==> config.mk <==
export PLATFORM = ihp-sg13g2
export DESIGN_NAME = up_param_flat
export DESIGN_NICKNAME = d
export VERILOG_FILES = /design/src/rtl/up_param_if.sv /design/src/rtl/up_param.sv /design/src/flat_wrapper.sv
export SDC_FILE = /design/constraint.sdc
export NUM_CORES = 1
export LEC_CHECK = 0
export ABC_AREA = 1
export ABC_CLOCK_PERIOD_IN_PS = 2200
export BUFFER_PORTS_ARGS = -buffer_cell sg13g2_buf_2
export CORE_ASPECT_RATIO = 0.9
export CORE_UTILIZATION = 55
export CTS_BUF_LIST = sg13g2_buf_8
export DETAILED_ROUTE_END_ITERATION = 12
export GPL_TIMING_DRIVEN = 0
export PLACE_DENSITY = 0.88
export RECOVER_POWER = 50
export SYNTH_ARGS = -nofsm -noshare
export SYNTH_HDL_FRONTEND = slang
export SYNTH_SLANG_ARGS = --single-unit
==> constraint.sdc <==
create_clock -name clock -period 2.2 [get_ports clock]
set_input_delay 0.66 -clock clock [delete_from_list [all_inputs] [get_ports clock]]
set_output_delay 0.66 -clock clock [all_outputs]
set_load 0.1 [all_outputs]
==> src/rtl/up_param_if.sv <==
// Core-side bus bundle: program ROM, data RAM, I/O and status outputs.
interface up_param_if #(
  parameter int unsigned DATA_W = 4,
  parameter int unsigned ADDR_W = 12
);
  logic [ADDR_W-1:0]   prog_addr;
  logic [4+ADDR_W-1:0] prog_data;
  logic [ADDR_W-1:0]   ram_addr;
  logic [DATA_W-1:0]   ram_wdata;
  logic                ram_we;
  logic [DATA_W-1:0]   ram_rdata;
  logic [DATA_W-1:0]   in_port;
  logic [DATA_W-1:0]   out_port;
  logic                out_valid;
  logic [1:0]          phase;
  logic [ADDR_W-1:0]   pc;
  logic [DATA_W-1:0]   accu;
  logic                c_flag;
  logic                z_flag;
  logic                halted;
  logic                stack_err;

  // Core drives addresses, strobes and status
  modport master (
    output prog_addr, ram_addr, ram_wdata, ram_we, out_port, out_valid,
           phase, pc, accu, c_flag, z_flag, halted, stack_err,
    input  prog_data, ram_rdata, in_port
  );

  // Memories / board drive instruction, read data and pushbuttons
  modport slave (
    input  prog_addr, ram_addr, ram_wdata, ram_we, out_port, out_valid,
           phase, pc, accu, c_flag, z_flag, halted, stack_err,
    output prog_data, ram_rdata, in_port
  );
endinterface

==> src/rtl/up_param.sv <==
// Parametrised accumulator core: FETCH/EXEC/MEMRD/HALT sequencer with call stack.
module up_param #(
  parameter int unsigned DATA_W      = 4,
  parameter int unsigned ADDR_W      = 12,
  parameter int unsigned STACK_DEPTH = 4
) (
  input logic       clock,
  input logic       reset,
  up_param_if.master bus
);
  localparam int unsigned SP_W = $clog2(STACK_DEPTH + 1);
  localparam int unsigned IR_W = 4 + ADDR_W;

  localparam logic [3:0] OP_NOP   = 4'd0;
  localparam logic [3:0] OP_LDI   = 4'd1;
  localparam logic [3:0] OP_LD    = 4'd2;
  localparam logic [3:0] OP_ST    = 4'd3;
  localparam logic [3:0] OP_ADDI  = 4'd4;
  localparam logic [3:0] OP_OUT   = 4'd5;
  localparam logic [3:0] OP_SUBI  = 4'd6;
  localparam logic [3:0] OP_NANDI = 4'd7;
  localparam logic [3:0] OP_CMPI  = 4'd8;
  localparam logic [3:0] OP_JMP   = 4'd9;
  localparam logic [3:0] OP_JC    = 4'd10;
  localparam logic [3:0] OP_JNZ   = 4'd11;
  localparam logic [3:0] OP_CALL  = 4'd12;
  localparam logic [3:0] OP_RET   = 4'd13;
  localparam logic [3:0] OP_IN    = 4'd14;
  localparam logic [3:0] OP_HALT  = 4'd15;

  typedef enum logic [1:0] {
    S_FETCH = 2'd0,
    S_EXEC  = 2'd1,
    S_MEMRD = 2'd2,
    S_HALT  = 2'd3
  } state_e;

  state_e              state_q, state_d;
  logic [ADDR_W-1:0]   pc_q, pc_d;
  logic [DATA_W-1:0]   accu_q, accu_d;
  logic                c_q, c_d, z_q, z_d;
  logic [IR_W-1:0]     ir_q, ir_d;
  logic [DATA_W-1:0]   out_q, out_d;
  logic                out_valid_q, out_valid_d;
  logic                ram_we_q, ram_we_d;
  logic [SP_W-1:0]     sp_q, sp_d;
  logic                stack_err_q, stack_err_d;
  logic [ADDR_W-1:0]   stack_q [STACK_DEPTH];
  logic [ADDR_W-1:0]   stack_d [STACK_DEPTH];

  logic [3:0]          op;
  logic [ADDR_W-1:0]   field;
  logic [DATA_W-1:0]   imm;
  logic [3:0]          fetch_op;
  logic [ADDR_W-1:0]   pc_inc;
  logic [DATA_W:0]     add_sum;
  logic [DATA_W:0]     sub_sum;
  logic [ADDR_W-1:0]   pop_val;

  assign op       = ir_q[IR_W-1 -: 4];
  assign field    = ir_q[ADDR_W-1:0];
  assign imm      = field[DATA_W-1:0];
  assign fetch_op = bus.prog_data[IR_W-1 -: 4];
  assign pc_inc   = pc_q + ADDR_W'(1);
  assign add_sum  = {1'b0, accu_q} + {1'b0, imm};
  assign sub_sum  = {1'b0, accu_q} + {1'b0, ~imm} + (DATA_W + 1)'(1);

  // Top-of-stack read for RET
  always_comb begin
    pop_val = '0;
    for (int unsigned i = 0; i < STACK_DEPTH; i++) begin
      if (sp_q == SP_W'(i + 1)) pop_val = stack_q[i];
    end
  end

  // Next-state and datapath decode
  always_comb begin
    state_d     = state_q;
    pc_d        = pc_q;
    accu_d      = accu_q;
    c_d         = c_q;
    z_d         = z_q;
    ir_d        = ir_q;
    out_d       = out_q;
    out_valid_d = 1'b0;
    ram_we_d    = 1'b0;
    sp_d        = sp_q;
    stack_err_d = stack_err_q;
    stack_d     = stack_q;

    unique case (state_q)
      S_FETCH: begin
        ir_d    = bus.prog_data;
        state_d = S_EXEC;
        // Strobes are registered here so they are high for exactly the EXEC cycle
        ram_we_d = (fetch_op == OP_ST);
        if (fetch_op == OP_OUT) begin
          out_valid_d = 1'b1;
          out_d       = accu_q;
        end
      end
      S_EXEC: begin
        pc_d    = pc_inc;
        state_d = S_FETCH;
        unique case (op)
          OP_NOP, OP_ST, OP_OUT: ;
          OP_LDI: begin
            accu_d = imm;
            z_d    = (imm == '0);
          end
          OP_LD: state_d = S_MEMRD;
          OP_ADDI: begin
            {c_d, accu_d} = add_sum;
            z_d           = (add_sum[DATA_W-1:0] == '0);
          end
          OP_SUBI: begin
            {c_d, accu_d} = sub_sum;
            z_d           = (sub_sum[DATA_W-1:0] == '0);
          end
          OP_NANDI: begin
            accu_d = ~(accu_q & imm);
            z_d    = ((accu_q & imm) == {DATA_W{1'b1}});
          end
          OP_CMPI: begin
            c_d = sub_sum[DATA_W];
            z_d = (sub_sum[DATA_W-1:0] == '0);
          end
          OP_JMP: pc_d = field;
          OP_JC:  if (c_q) pc_d = field;
          OP_JNZ: if (!z_q) pc_d = field;
          OP_CALL: begin
            if (sp_q == SP_W'(STACK_DEPTH)) begin
              pc_d        = pc_q;
              stack_err_d = 1'b1;
              state_d     = S_HALT;
            end else begin
              for (int unsigned i = 0; i < STACK_DEPTH; i++) begin
                if (sp_q == SP_W'(i)) stack_d[i] = pc_inc;
              end
              sp_d = sp_q + SP_W'(1);
              pc_d = field;
            end
          end
          OP_RET: begin
            if (sp_q == '0) begin
              pc_d        = pc_q;
              stack_err_d = 1'b1;
              state_d     = S_HALT;
            end else begin
              sp_d = sp_q - SP_W'(1);
              pc_d = pop_val;
            end
          end
          OP_IN: begin
            accu_d = bus.in_port;
            z_d    = (bus.in_port == '0);
          end
          OP_HALT: begin
            pc_d    = pc_q;
            state_d = S_HALT;
          end
          default: ;
        endcase
      end
      S_MEMRD: begin
        accu_d  = bus.ram_rdata;
        z_d     = (bus.ram_rdata == '0);
        state_d = S_FETCH;
      end
      S_HALT: ;
      default: state_d = S_FETCH;
    endcase
  end

  // State and datapath registers, synchronous reset
  always_ff @(posedge clock) begin
    if (reset) begin
      state_q     <= S_FETCH;
      pc_q        <= '0;
      accu_q      <= '0;
      c_q         <= 1'b0;
      z_q         <= 1'b0;
      ir_q        <= '0;
      out_q       <= '0;
      out_valid_q <= 1'b0;
      ram_we_q    <= 1'b0;
      sp_q        <= '0;
      stack_err_q <= 1'b0;
      for (int unsigned i = 0; i < STACK_DEPTH; i++) stack_q[i] <= '0;
    end else begin
      state_q     <= state_d;
      pc_q        <= pc_d;
      accu_q      <= accu_d;
      c_q         <= c_d;
      z_q         <= z_d;
      ir_q        <= ir_d;
      out_q       <= out_d;
      out_valid_q <= out_valid_d;
      ram_we_q    <= ram_we_d;
      sp_q        <= sp_d;
      stack_err_q <= stack_err_d;
      stack_q     <= stack_d;
    end
  end

  assign bus.prog_addr = pc_q;
  assign bus.ram_addr  = field;
  assign bus.ram_wdata = accu_q;
  assign bus.ram_we    = ram_we_q;
  assign bus.out_port  = out_q;
  assign bus.out_valid = out_valid_q;
  assign bus.phase     = state_q;
  assign bus.pc        = pc_q;
  assign bus.accu      = accu_q;
  assign bus.c_flag    = c_q;
  assign bus.z_flag    = z_q;
  assign bus.halted    = (state_q == S_HALT);
  assign bus.stack_err = stack_err_q;
endmodule

==> src/flat_wrapper.sv <==
// flat-port wrapper written by rule: the top's interface ports become plain ports
module up_param_flat 
#(
  parameter int unsigned DATA_W      = 4,
  parameter int unsigned ADDR_W      = 12,
  parameter int unsigned STACK_DEPTH = 4
)
  (clock, reset, bus_prog_addr, bus_ram_addr, bus_ram_wdata, bus_ram_we, bus_out_port, bus_out_valid, bus_phase, bus_pc, bus_accu, bus_c_flag, bus_z_flag, bus_halted, bus_stack_err, bus_prog_data, bus_ram_rdata, bus_in_port);
  up_param_if #(.DATA_W(DATA_W), .ADDR_W(ADDR_W)) bus_i ();
  input logic clock;
  input logic reset;
  output wire logic [$bits(bus_i.prog_addr)-1:0] bus_prog_addr;
  output wire logic [$bits(bus_i.ram_addr)-1:0] bus_ram_addr;
  output wire logic [$bits(bus_i.ram_wdata)-1:0] bus_ram_wdata;
  output wire logic [$bits(bus_i.ram_we)-1:0] bus_ram_we;
  output wire logic [$bits(bus_i.out_port)-1:0] bus_out_port;
  output wire logic [$bits(bus_i.out_valid)-1:0] bus_out_valid;
  output wire logic [$bits(bus_i.phase)-1:0] bus_phase;
  output wire logic [$bits(bus_i.pc)-1:0] bus_pc;
  output wire logic [$bits(bus_i.accu)-1:0] bus_accu;
  output wire logic [$bits(bus_i.c_flag)-1:0] bus_c_flag;
  output wire logic [$bits(bus_i.z_flag)-1:0] bus_z_flag;
  output wire logic [$bits(bus_i.halted)-1:0] bus_halted;
  output wire logic [$bits(bus_i.stack_err)-1:0] bus_stack_err;
  input wire logic [$bits(bus_i.prog_data)-1:0] bus_prog_data;
  input wire logic [$bits(bus_i.ram_rdata)-1:0] bus_ram_rdata;
  input wire logic [$bits(bus_i.in_port)-1:0] bus_in_port;
  assign bus_prog_addr = bus_i.prog_addr;
  assign bus_ram_addr = bus_i.ram_addr;
  assign bus_ram_wdata = bus_i.ram_wdata;
  assign bus_ram_we = bus_i.ram_we;
  assign bus_out_port = bus_i.out_port;
  assign bus_out_valid = bus_i.out_valid;
  assign bus_phase = bus_i.phase;
  assign bus_pc = bus_i.pc;
  assign bus_accu = bus_i.accu;
  assign bus_c_flag = bus_i.c_flag;
  assign bus_z_flag = bus_i.z_flag;
  assign bus_halted = bus_i.halted;
  assign bus_stack_err = bus_i.stack_err;
  assign bus_i.prog_data = bus_prog_data;
  assign bus_i.ram_rdata = bus_ram_rdata;
  assign bus_i.in_port = bus_in_port;
  up_param #(.DATA_W(DATA_W), .ADDR_W(ADDR_W), .STACK_DEPTH(STACK_DEPTH)) u_core (.clock(clock), .reset(reset), .bus(bus_i));
endmodule
# Word level (Yosys, flattened, before mapping)
# Index checks and enable logic that the tools add are counted.
# word_totals
elab_cells,105
ff_bits,94
output_inout_bits,56
in_bits,26
# classes
reduce_logical,24
n_eq_ne,29
bitwise_logic,6
muxes,25
n_addsub,6
# ops
operator,count
2-to-1 mux 12 bit,8
one-hot mux 12 bit (6 select lines),1
== test 4 bit (second input constant),9
AND reduction 4 bit,7
logical NOT 4 bit,5
one-hot mux 4 bit (5 select lines),1
== test 4 x 3 -> 1 bit (second input constant),4
adder 12 x 1 -> 12 bit (second input constant),1
!= test 6 bit (second input constant),2
adder 4 x 4 -> 5 bit,2
== test 4 x 2 -> 1 bit (second input constant),2
inverter 4 bit,2
one-hot mux 2 bit (4 select lines),1
one-hot mux 4 bit (2 select lines),1
AND reduction 2 bit,4
== test 3 x 2 -> 1 bit (second input constant),2
2-to-1 mux 3 bit,2
one-hot mux 1 bit (2 select lines),3
one-hot mux 2 bit (3 select lines),1
one-hot mux 3 bit (2 select lines),1
nonzero test 2 bit,3
adder 5 x 1 -> 5 bit (second input constant),1
one-hot mux 1 bit (5 select lines),1
AND 4 bit,1
other kinds (16),25

# Longest topological paths before layout
# Gate-level depths: netlist of run 1.
# depth
depth_word,7
ltp_mapped,15
ltp_nobuf,14

# Least setup slack after synthesis of run 1
# OpenSTA, ideal clock, no wires.
# synth_timing
kind,register to register
from,"reg u_core.pc_q[0], in the netlist u_core.bus.pc[0]"
to,reg u_core.stack_q[10] in the netlist's numbering
arrival_time_ps,1629
setup_time_ps,122
path_buffers,1
synth_period_minus_slack_ps,1751
required_time_ps,2078
stages_incl_launch_ff,13
setup_slack_ps,449
cell_sequence,dfrbpq_1 buf_16 nand2_2 nor2b_2 nand2_2 nor2b_2 nand2_2 nor2_2 nand3_1 nor2b_2 xor2_1 inv_2 a21oi_2
# synth_via
elab_chain_len,1
# synth_lines
item,line_no,source
from (decl),up_param.sv:39,"logic [ADDR_W-1:0] pc_q, pc_d;"
from (signal assigned),up_param.sv:192,pc_q <= pc_d;
adder 12 x 1 -> 12 bit,up_param.sv:64,assign pc_inc = pc_q + ADDR_W'(1);
to (signal assigned),up_param.sv:202,stack_q <= stack_d;
to (decl),up_param.sv:48,logic [ADDR_W-1:0] stack_q [STACK_DEPTH];
# Every way passes these cells.
# A chain may end at the register's enable or synchronous reset.

# Final worst setup path of run 1
# layout_timing
from,reg u_core.ir_q[15]
to,reg u_core.stack_q[23] in the netlist's numbering
# layout_via
elab_chain_len,2
# layout_lines
item,line_no,source
from (decl),up_param.sv:42,"logic [IR_W-1:0] ir_q, ir_d;"
from (signal assigned),up_param.sv:196,ir_q <= ir_d;
== test 4 bit,up_param.sv:105,unique case (op)
AND reduction 4 bit (no line),-,
# Every way passes these cells.

==> results of run 1 <==
worst reg2reg max path, delay by kind of cell (launching register included):
family,cells,stage delay (ps)
AO/OA/AOI/OAI,2,180
AND/OR/NAND/NOR,4,740
flip-flops,1,250
buffers and inverters,5,750
power by group:
part           internal, mW  switching, mW  total (mW)
clock network         0.566          0.431       0.996
logic                 0.174          0.562       0.736
registers              2.39         0.0523        2.45
flip-flops by register name, summed over array words and instances, names as in the netlist:
| signal | count |
|---|---|
| u_core.bus.c_flag | 1 |
| u_core.bus.stack_err | 1 |
| u_core.ir_q | 16 |
| u_core.bus.phase | 2 |
| u_core.bus.z_flag | 1 |
| u_core.bus.ram_we | 1 |
| u_core.bus.pc | 12 |
| u_core.sp_q | 3 |
| u_core.stack_q | 48 |
| u_core.bus.out_valid | 1 |
| u_core.bus.out_port | 4 |
| u_core.bus.accu | 4 |
cell usage after synthesis (all sizes together):
cell and count:
a21oi 106, nand4 3, o21ai 86, inv 82, xnor2 14, a221oi 11, nand2 61, nor2b 12
nand3 12, nor3 13, a22oi 33, nand2b 4, a21o 2, dfrbpq 94, nor2 38, nand3b 1
and2 1, nor4 3, tiehi 1, buf 64, xor2 6, and3 2
layout make-up:
cell class	instances	area share
repair buffers	112	0.0761
flip-flops and latches	94	0.401
clock buffers	17	0.0349
multi-input cells	408	0.335
plain buffers	64	0.0513
clock inverters	2	0.000948
tie cells	94	0.0594
inverters	82	0.0419
routing by layer:
layer / track usage / vias up / wire [um]
Metal3: 0.179 / 355 / 10300
Metal1: - / 2606 / -
Metal5: 0 / - / 64
Metal2: 0.276 / 2398 / 10700
Metal4: 0.00733 / 13 / 1990
kinds of logic (layout without fill, tap and decap cells):
logic type,Yosys count,in the layout
other,1,94
buffers and inverters,146,277
AND/OR/NAND/NOR,150,150
AO/OA/AOI/OAI,238,238
XOR/XNOR,20,20
flip-flops,94,94
worst max path at each step:
| stage | start | to | slack, ps | cells past startpoint |
|---|---|---|---|---|
| global placement | reset | u_core.stack_q[46]$_SDFFE_PP0P_ | 660 | 5 |
| detailed placement | u_core.ir_q[15]$_SDFFE_PP0P_ | u_core.bus.pc[9]$_SDFFE_PP0P_ | 180 | 13 |
| global route | u_core.ir_q[15]$_SDFFE_PP0P_ | u_core.stack_q[23]$_SDFFE_PP0P_ | 50 | 11 |
| floorplan | u_core.bus.pc[0]$_SDFFE_PP0P_ | u_core.stack_q[10]$_SDFFE_PP0P_ | 450 | 12 |
| finish | u_core.ir_q[15]$_SDFFE_PP0P_ | u_core.stack_q[23]$_SDFFE_PP0P_ | 150 | 11 |
| CTS | u_core.ir_q[15]$_SDFFE_PP0P_ | u_core.bus.pc[9]$_SDFFE_PP0P_ | 120 | 13 |
through the flow:
step | setup slack [ps] | instance area [sq um] | hold slack (ps) | total power, mW
global route | 45.1 | 11500 | 300 | 4.31
global placement | 656 | 10900 | 276 | 3.17
finish | 149 | 11500 | 289 | 4.18
CTS | 118 | 11600 | 288 | 4.20
floorplan | 449 | 10200 | 266 | 3.02
detailed placement | 183 | 11200 | 279 | 3.20
==> flow_summary.ini, run 1 <==
[clock_network]
clock_latency_ps = 230
postCtsSetupBuffers = 0
ctsHoldBuffers = 0
clock-sinks = 94
cts_made_buffers = 17
clk_pin_slew_worst_paths_ps = 30
cts-resized-gates = 0
htree_num_levels = 4
cts_tree = built
cts_root_buf = buf_8
cts_max_path_buffers = 2

[placed_design]
port_buffers = 80
dpl.cell_count = 854
gp_congestion = 0.539
dp.final_hpwl_um = 18200

[final_layout]
final_cells = 873
drive_above_1_share = 0.102
num_antenna_cells = 0
seq_area_sq_um = 4600
final_util = 0.687
area_growth_pct = 20.4
final_cell_mix = buf_1 (128), a21oi_1 (102), dfrbpq_1 (94), tiehi (94), o21ai_1 (86)
mostFrequentLayoutCell = buf_1
fin_nets = 899
multi_input_area_sq_um = 3840
fill_cells = 854

[power]
power.density_nw_per_um2 = 364
leakage_nw = 382
ir_drop_mv = 4.78

[global_route]
antenna_found_initial = 0
grt_overflow = 0
grtUsageTotal = 0.112
grt_max_degree = 17
grt_pass1_wl_um = 35800
grt_pass1_vias = 5094

[synth]
synth_top_cell_area_share = 0.483
synth_compound_area_frac = 0.242
postSynthRegisterBits = 94
ys_seq_area_frac = 0.483
synth_top_cell_by_area = dfrbpq_1
synthMuxAreaShare = 0
ys_warn_count = 1
synth_cells = 649
postSynthAreaPerCell_sq_um = 14.7
syn_area_sq_um = 9540
yosysUniqueCellTypes = 33
yosys.area_share.simple = 0.131
synth_area_leaders = dfrbpq_1 (48%), a21oi_1 (9.6%), o21ai_1 (8.2%)
synth_comb_area_leader = compound AO/OA/AOI/OAI gates
synth_xor_area_frac = 0.0304

[floorplanning]
rows = 32
die-area_sq_um = 27800
taps = 0
ios = 82
die_h_um = 160
die_width_um = 174
initial_core_util = 0.571
core_area_sq_um = 16700

[worst_setup_path]
worstPathCellList = nand2_1 -> nor2_1 -> inv_1 -> nor3_2 -> nand2_1 -> inv_4 -> buf_1 -> buf_4 -> buf_1 -> o21ai_1 -> a21oi_1
critical_path_class = reg -> reg
cp.buffers_inverters = 5
cpPeakStageDelay_ps = 320
r2r_start = u_core.ir_q[15]$_SDFFE_PP0P_
setup.worst_path.start_class = register
crit_arrival_ps = 2150
cp_top_family = buffers and inverters
required_ps = 2300
cp-end-kind = register
slowest_stage = nand2_1
r2r_cells = 11
critPathMaxFanout = 8
rr_endpoint = u_core.stack_q[23]$_SDFFE_PP0P_
reg2reg_slack_ps = 150

[route]
first_pass_iters = 5
drt-total-wl_um = 23000
drc = 0
wl_per_cell_um = 26.4
avgViaCountPerCell = 6.15
via_count = 5372
antenna_left = 0
drtIter0Drc = 458

[min_path]
worstHoldStart = u_core.stack_q[2]$_SDFFE_PP0P_
holdPathEnd = u_core.stack_q[2]$_SDFFE_PP0P_
holdCritPathClass = reg -> reg
holdPathStages = 2

[timing]
period_share = 0.932
rsz0062_at_grt = no
worst_pin_slew_ps = 437
fmax_mhz = 487
setup_tns_ps = 0
period_needed_ps = 2050
hold_viol = 0
setup_violations = 0
finClkSkew_ps = 10.6
slew_viol_final = 0
relSlewSlack = 0.826
drv_fanout = 1

[run_status]
status = finished with violations
violations = max-fanout violations

[job]
cap_violations = 0
Note: power is estimated with default switching activity, not from simulation.
==> run 2: changes to the inputs <==
--- a/config.mk
+++ b/config.mk
@@ -5,7 +5,6 @@
 export SDC_FILE = /design/constraint.sdc
 export NUM_CORES = 1
 export LEC_CHECK = 0
-export ABC_AREA = 1
 export ABC_CLOCK_PERIOD_IN_PS = 2200
 export BUFFER_PORTS_ARGS = -buffer_cell sg13g2_buf_2
 export CORE_ASPECT_RATIO = 0.9
@@ -13,7 +12,7 @@
 export CTS_BUF_LIST = sg13g2_buf_8
 export DETAILED_ROUTE_END_ITERATION = 12
 export GPL_TIMING_DRIVEN = 0
-export PLACE_DENSITY = 0.88
+export PLACE_DENSITY = 0.86
 export RECOVER_POWER = 50
 export SYNTH_ARGS = -nofsm -noshare
 export SYNTH_HDL_FRONTEND = slang
==> flow_summary.ini, run 2 <==
[run_status]
status = finished with violations
violations = max-fanout violations

[global_route]
grt_pass1_wl_um = 40200
grtUsageTotal = 0.114
grt_pass1_vias = 5872
antenna_found_initial = 0
grt_overflow = 0
grt_max_degree = 17

[clock_network]
cts_made_buffers = 17
cts_max_path_buffers = 2
cts-resized-gates = 0
cts_root_buf = buf_8
htree_num_levels = 4
postCtsSetupBuffers = 0
cts_tree = built
clock_latency_ps = 230
ctsHoldBuffers = 0
clock-sinks = 94
clk_pin_slew_worst_paths_ps = 30

[timing]
setup_tns_ps = 0
finClkSkew_ps = 4.45
slew_viol_final = 0
rsz0062_at_grt = no
period_share = 0.852
period_needed_ps = 1870
drv_fanout = 1
relSlewSlack = 0.829
worst_pin_slew_ps = 430
hold_viol = 0
fmax_mhz = 533
fin_ws_ps = 325
setup_violations = 0

[placed_design]
gp_congestion = 0.502
port_buffers = 80
preCtsSetupSlack_ps = 254
dp.final_hpwl_um = 20600

[final_layout]
num_antenna_cells = 0
drive_above_1_share = 0.106
fill_cells = 984
largest_reg_flops = 48
top_register = u_core.stack_q
mostFrequentLayoutCell = buf_1
fin_nets = 995
final_cell_mix = buf_1 (152), nor2_1 (119), dfrbpq_1 (94), tiehi (94), nand2_1 (72)
area_growth_pct = 18.5

[job]
cap_violations = 0

[synth]
synth_cells = 730
synth_top_cell_by_area = dfrbpq_1
ys_seq_area_frac = 0.425
postSynthRegisterBits = 94
synth_most_common_cell = nor2_1
postSynthAreaPerCell_sq_um = 14.9
ys_warn_count = 1
synthTopCellsByCount = nor2_1 (118), dfrbpq_1 (94), nand2_1 (72)
synth_area_leaders = dfrbpq_1 (42%), nor2_1 (7.9%), nand2_1 (4.8%)
synth_top_cell_area_share = 0.425
syn_area_sq_um = 10800
yosysUniqueCellTypes = 38
ys.flop_type = dfrbpq_1

[power]
leakage_nw = 440
power.density_nw_per_um2 = 312
ir_drop_mv = 7.62

[worst_setup_path]
critical_path_class = reg -> reg
cp-end-kind = register
critPathMaxFanout = 8
required_ps = 2290
crit_arrival_ps = 1960
setup.worst_path.start_class = register

[floorplanning]
die_h_um = 168
die_width_um = 183
initial_core_util = 0.572
rows = 34
taps = 0
ios = 82
die-area_sq_um = 30800
core_area_sq_um = 18900

[min_path]
holdCritPathClass = reg -> reg

[route]
wl_per_cell_um = 26.7
drtIter0Drc = 424
drc = 0
antenna_left = 0
drt-total-wl_um = 25900
first_pass_iters = 5
avgViaCountPerCell = 6.01
via_count = 5826
## run 2: cell count changes after synthesis, sizes merged, moves of 15 or more
cell	before	now
nor3	13	51
o21ai	86	48
a21oi	106	52
buf	64	91
nor2	38	124
mux2	0	19
inv	82	9
a22oi	33	18
and2	1	17
## run 2: cell families after synthesis
logic type | share of synthesized area
other cells | 0.000669
xor+xnor | 0.0348
flops | 0.425
simple gates | 0.277
compound gates | 0.130
mux | 0.0318
buf+inv | 0.101
## run 2: path summary, 6_finish.rpt
path	slack [ps]	depth (start not counted)	end	start
setup / recovery	330	11	u_core.stack_q[32]$_SDFFE_PP0P_	u_core.sp_q[1]$_SDFFE_PP0P_
hold / removal	290	2	u_core.bus.stack_err$_SDFFE_PP0P_	u_core.bus.stack_err$_SDFFE_PP0P_
setup reg to reg	330	11	u_core.stack_q[32]$_SDFFE_PP0P_	u_core.sp_q[1]$_SDFFE_PP0P_
hold reg to reg	290	2	u_core.bus.stack_err$_SDFFE_PP0P_	u_core.bus.stack_err$_SDFFE_PP0P_
## run 2: area by class of cell
class	count	area (sq um)	share of cell area
plain buffers	91	994	0.0774
clock buffers	17	401	0.0312
clock inverters	2	10.9	0.000848
inverters	9	50.8	0.00396
multi-input cells	535	5130	0.399
flip-flops and latches	94	4600	0.359
tie cells	94	682	0.0531
repair buffers	127	969	0.0754
## run 2: per-stage QoR
step / hold slack, ps / power (mW) / cells / cell area [sq um] / utilization
finish: 292 / 4.01 / 969 / 12800 / 0.678
global route: 310 / 4.12 / 969 / 12800 / 0.678
CTS: 293 / 4.02 / 969 / 13000 / 0.686
detailed placement: 278 / 3.03 / 950 / 12600 / 0.664
global placement: 291 / 3.00 / 903 / 12200 / 0.646
floorplan: 283 / 2.87 / 823 / 11500 / -
## run 2: layer usage
metal / share of wire / vias up / wire [um] / GRT usage
Metal4: 0.066 / 16 / 1700 / 0.00539
Metal1: - / 2917 / - / -
Metal2: 0.45 / 2597 / 11600 / 0.257
Metal3: 0.48 / 296 / 12500 / 0.199
Metal5: 0.0028 / - / 73 / 0
## run 2: where the power goes
part / switching (mW) / internal, mW / total (mW)
Clock: 0.435 / 0.566 / 1.00
Combinational: 0.441 / 0.164 / 0.605
Sequential: 0.0320 / 2.37 / 2.40
Total: 0.908 / 3.10 / 4.01
## run 2: critical path, stage by stage, from the launching register on
cell and delay [ps]:
dfrbpq_1 170, buf_2 110, buf_2 110, buf_1 230, buf_4 180, buf_1 230, nand3b_1 140, buf_4 120
buf_8 80, buf_1 190, nor2_1 80, nor3_1 100
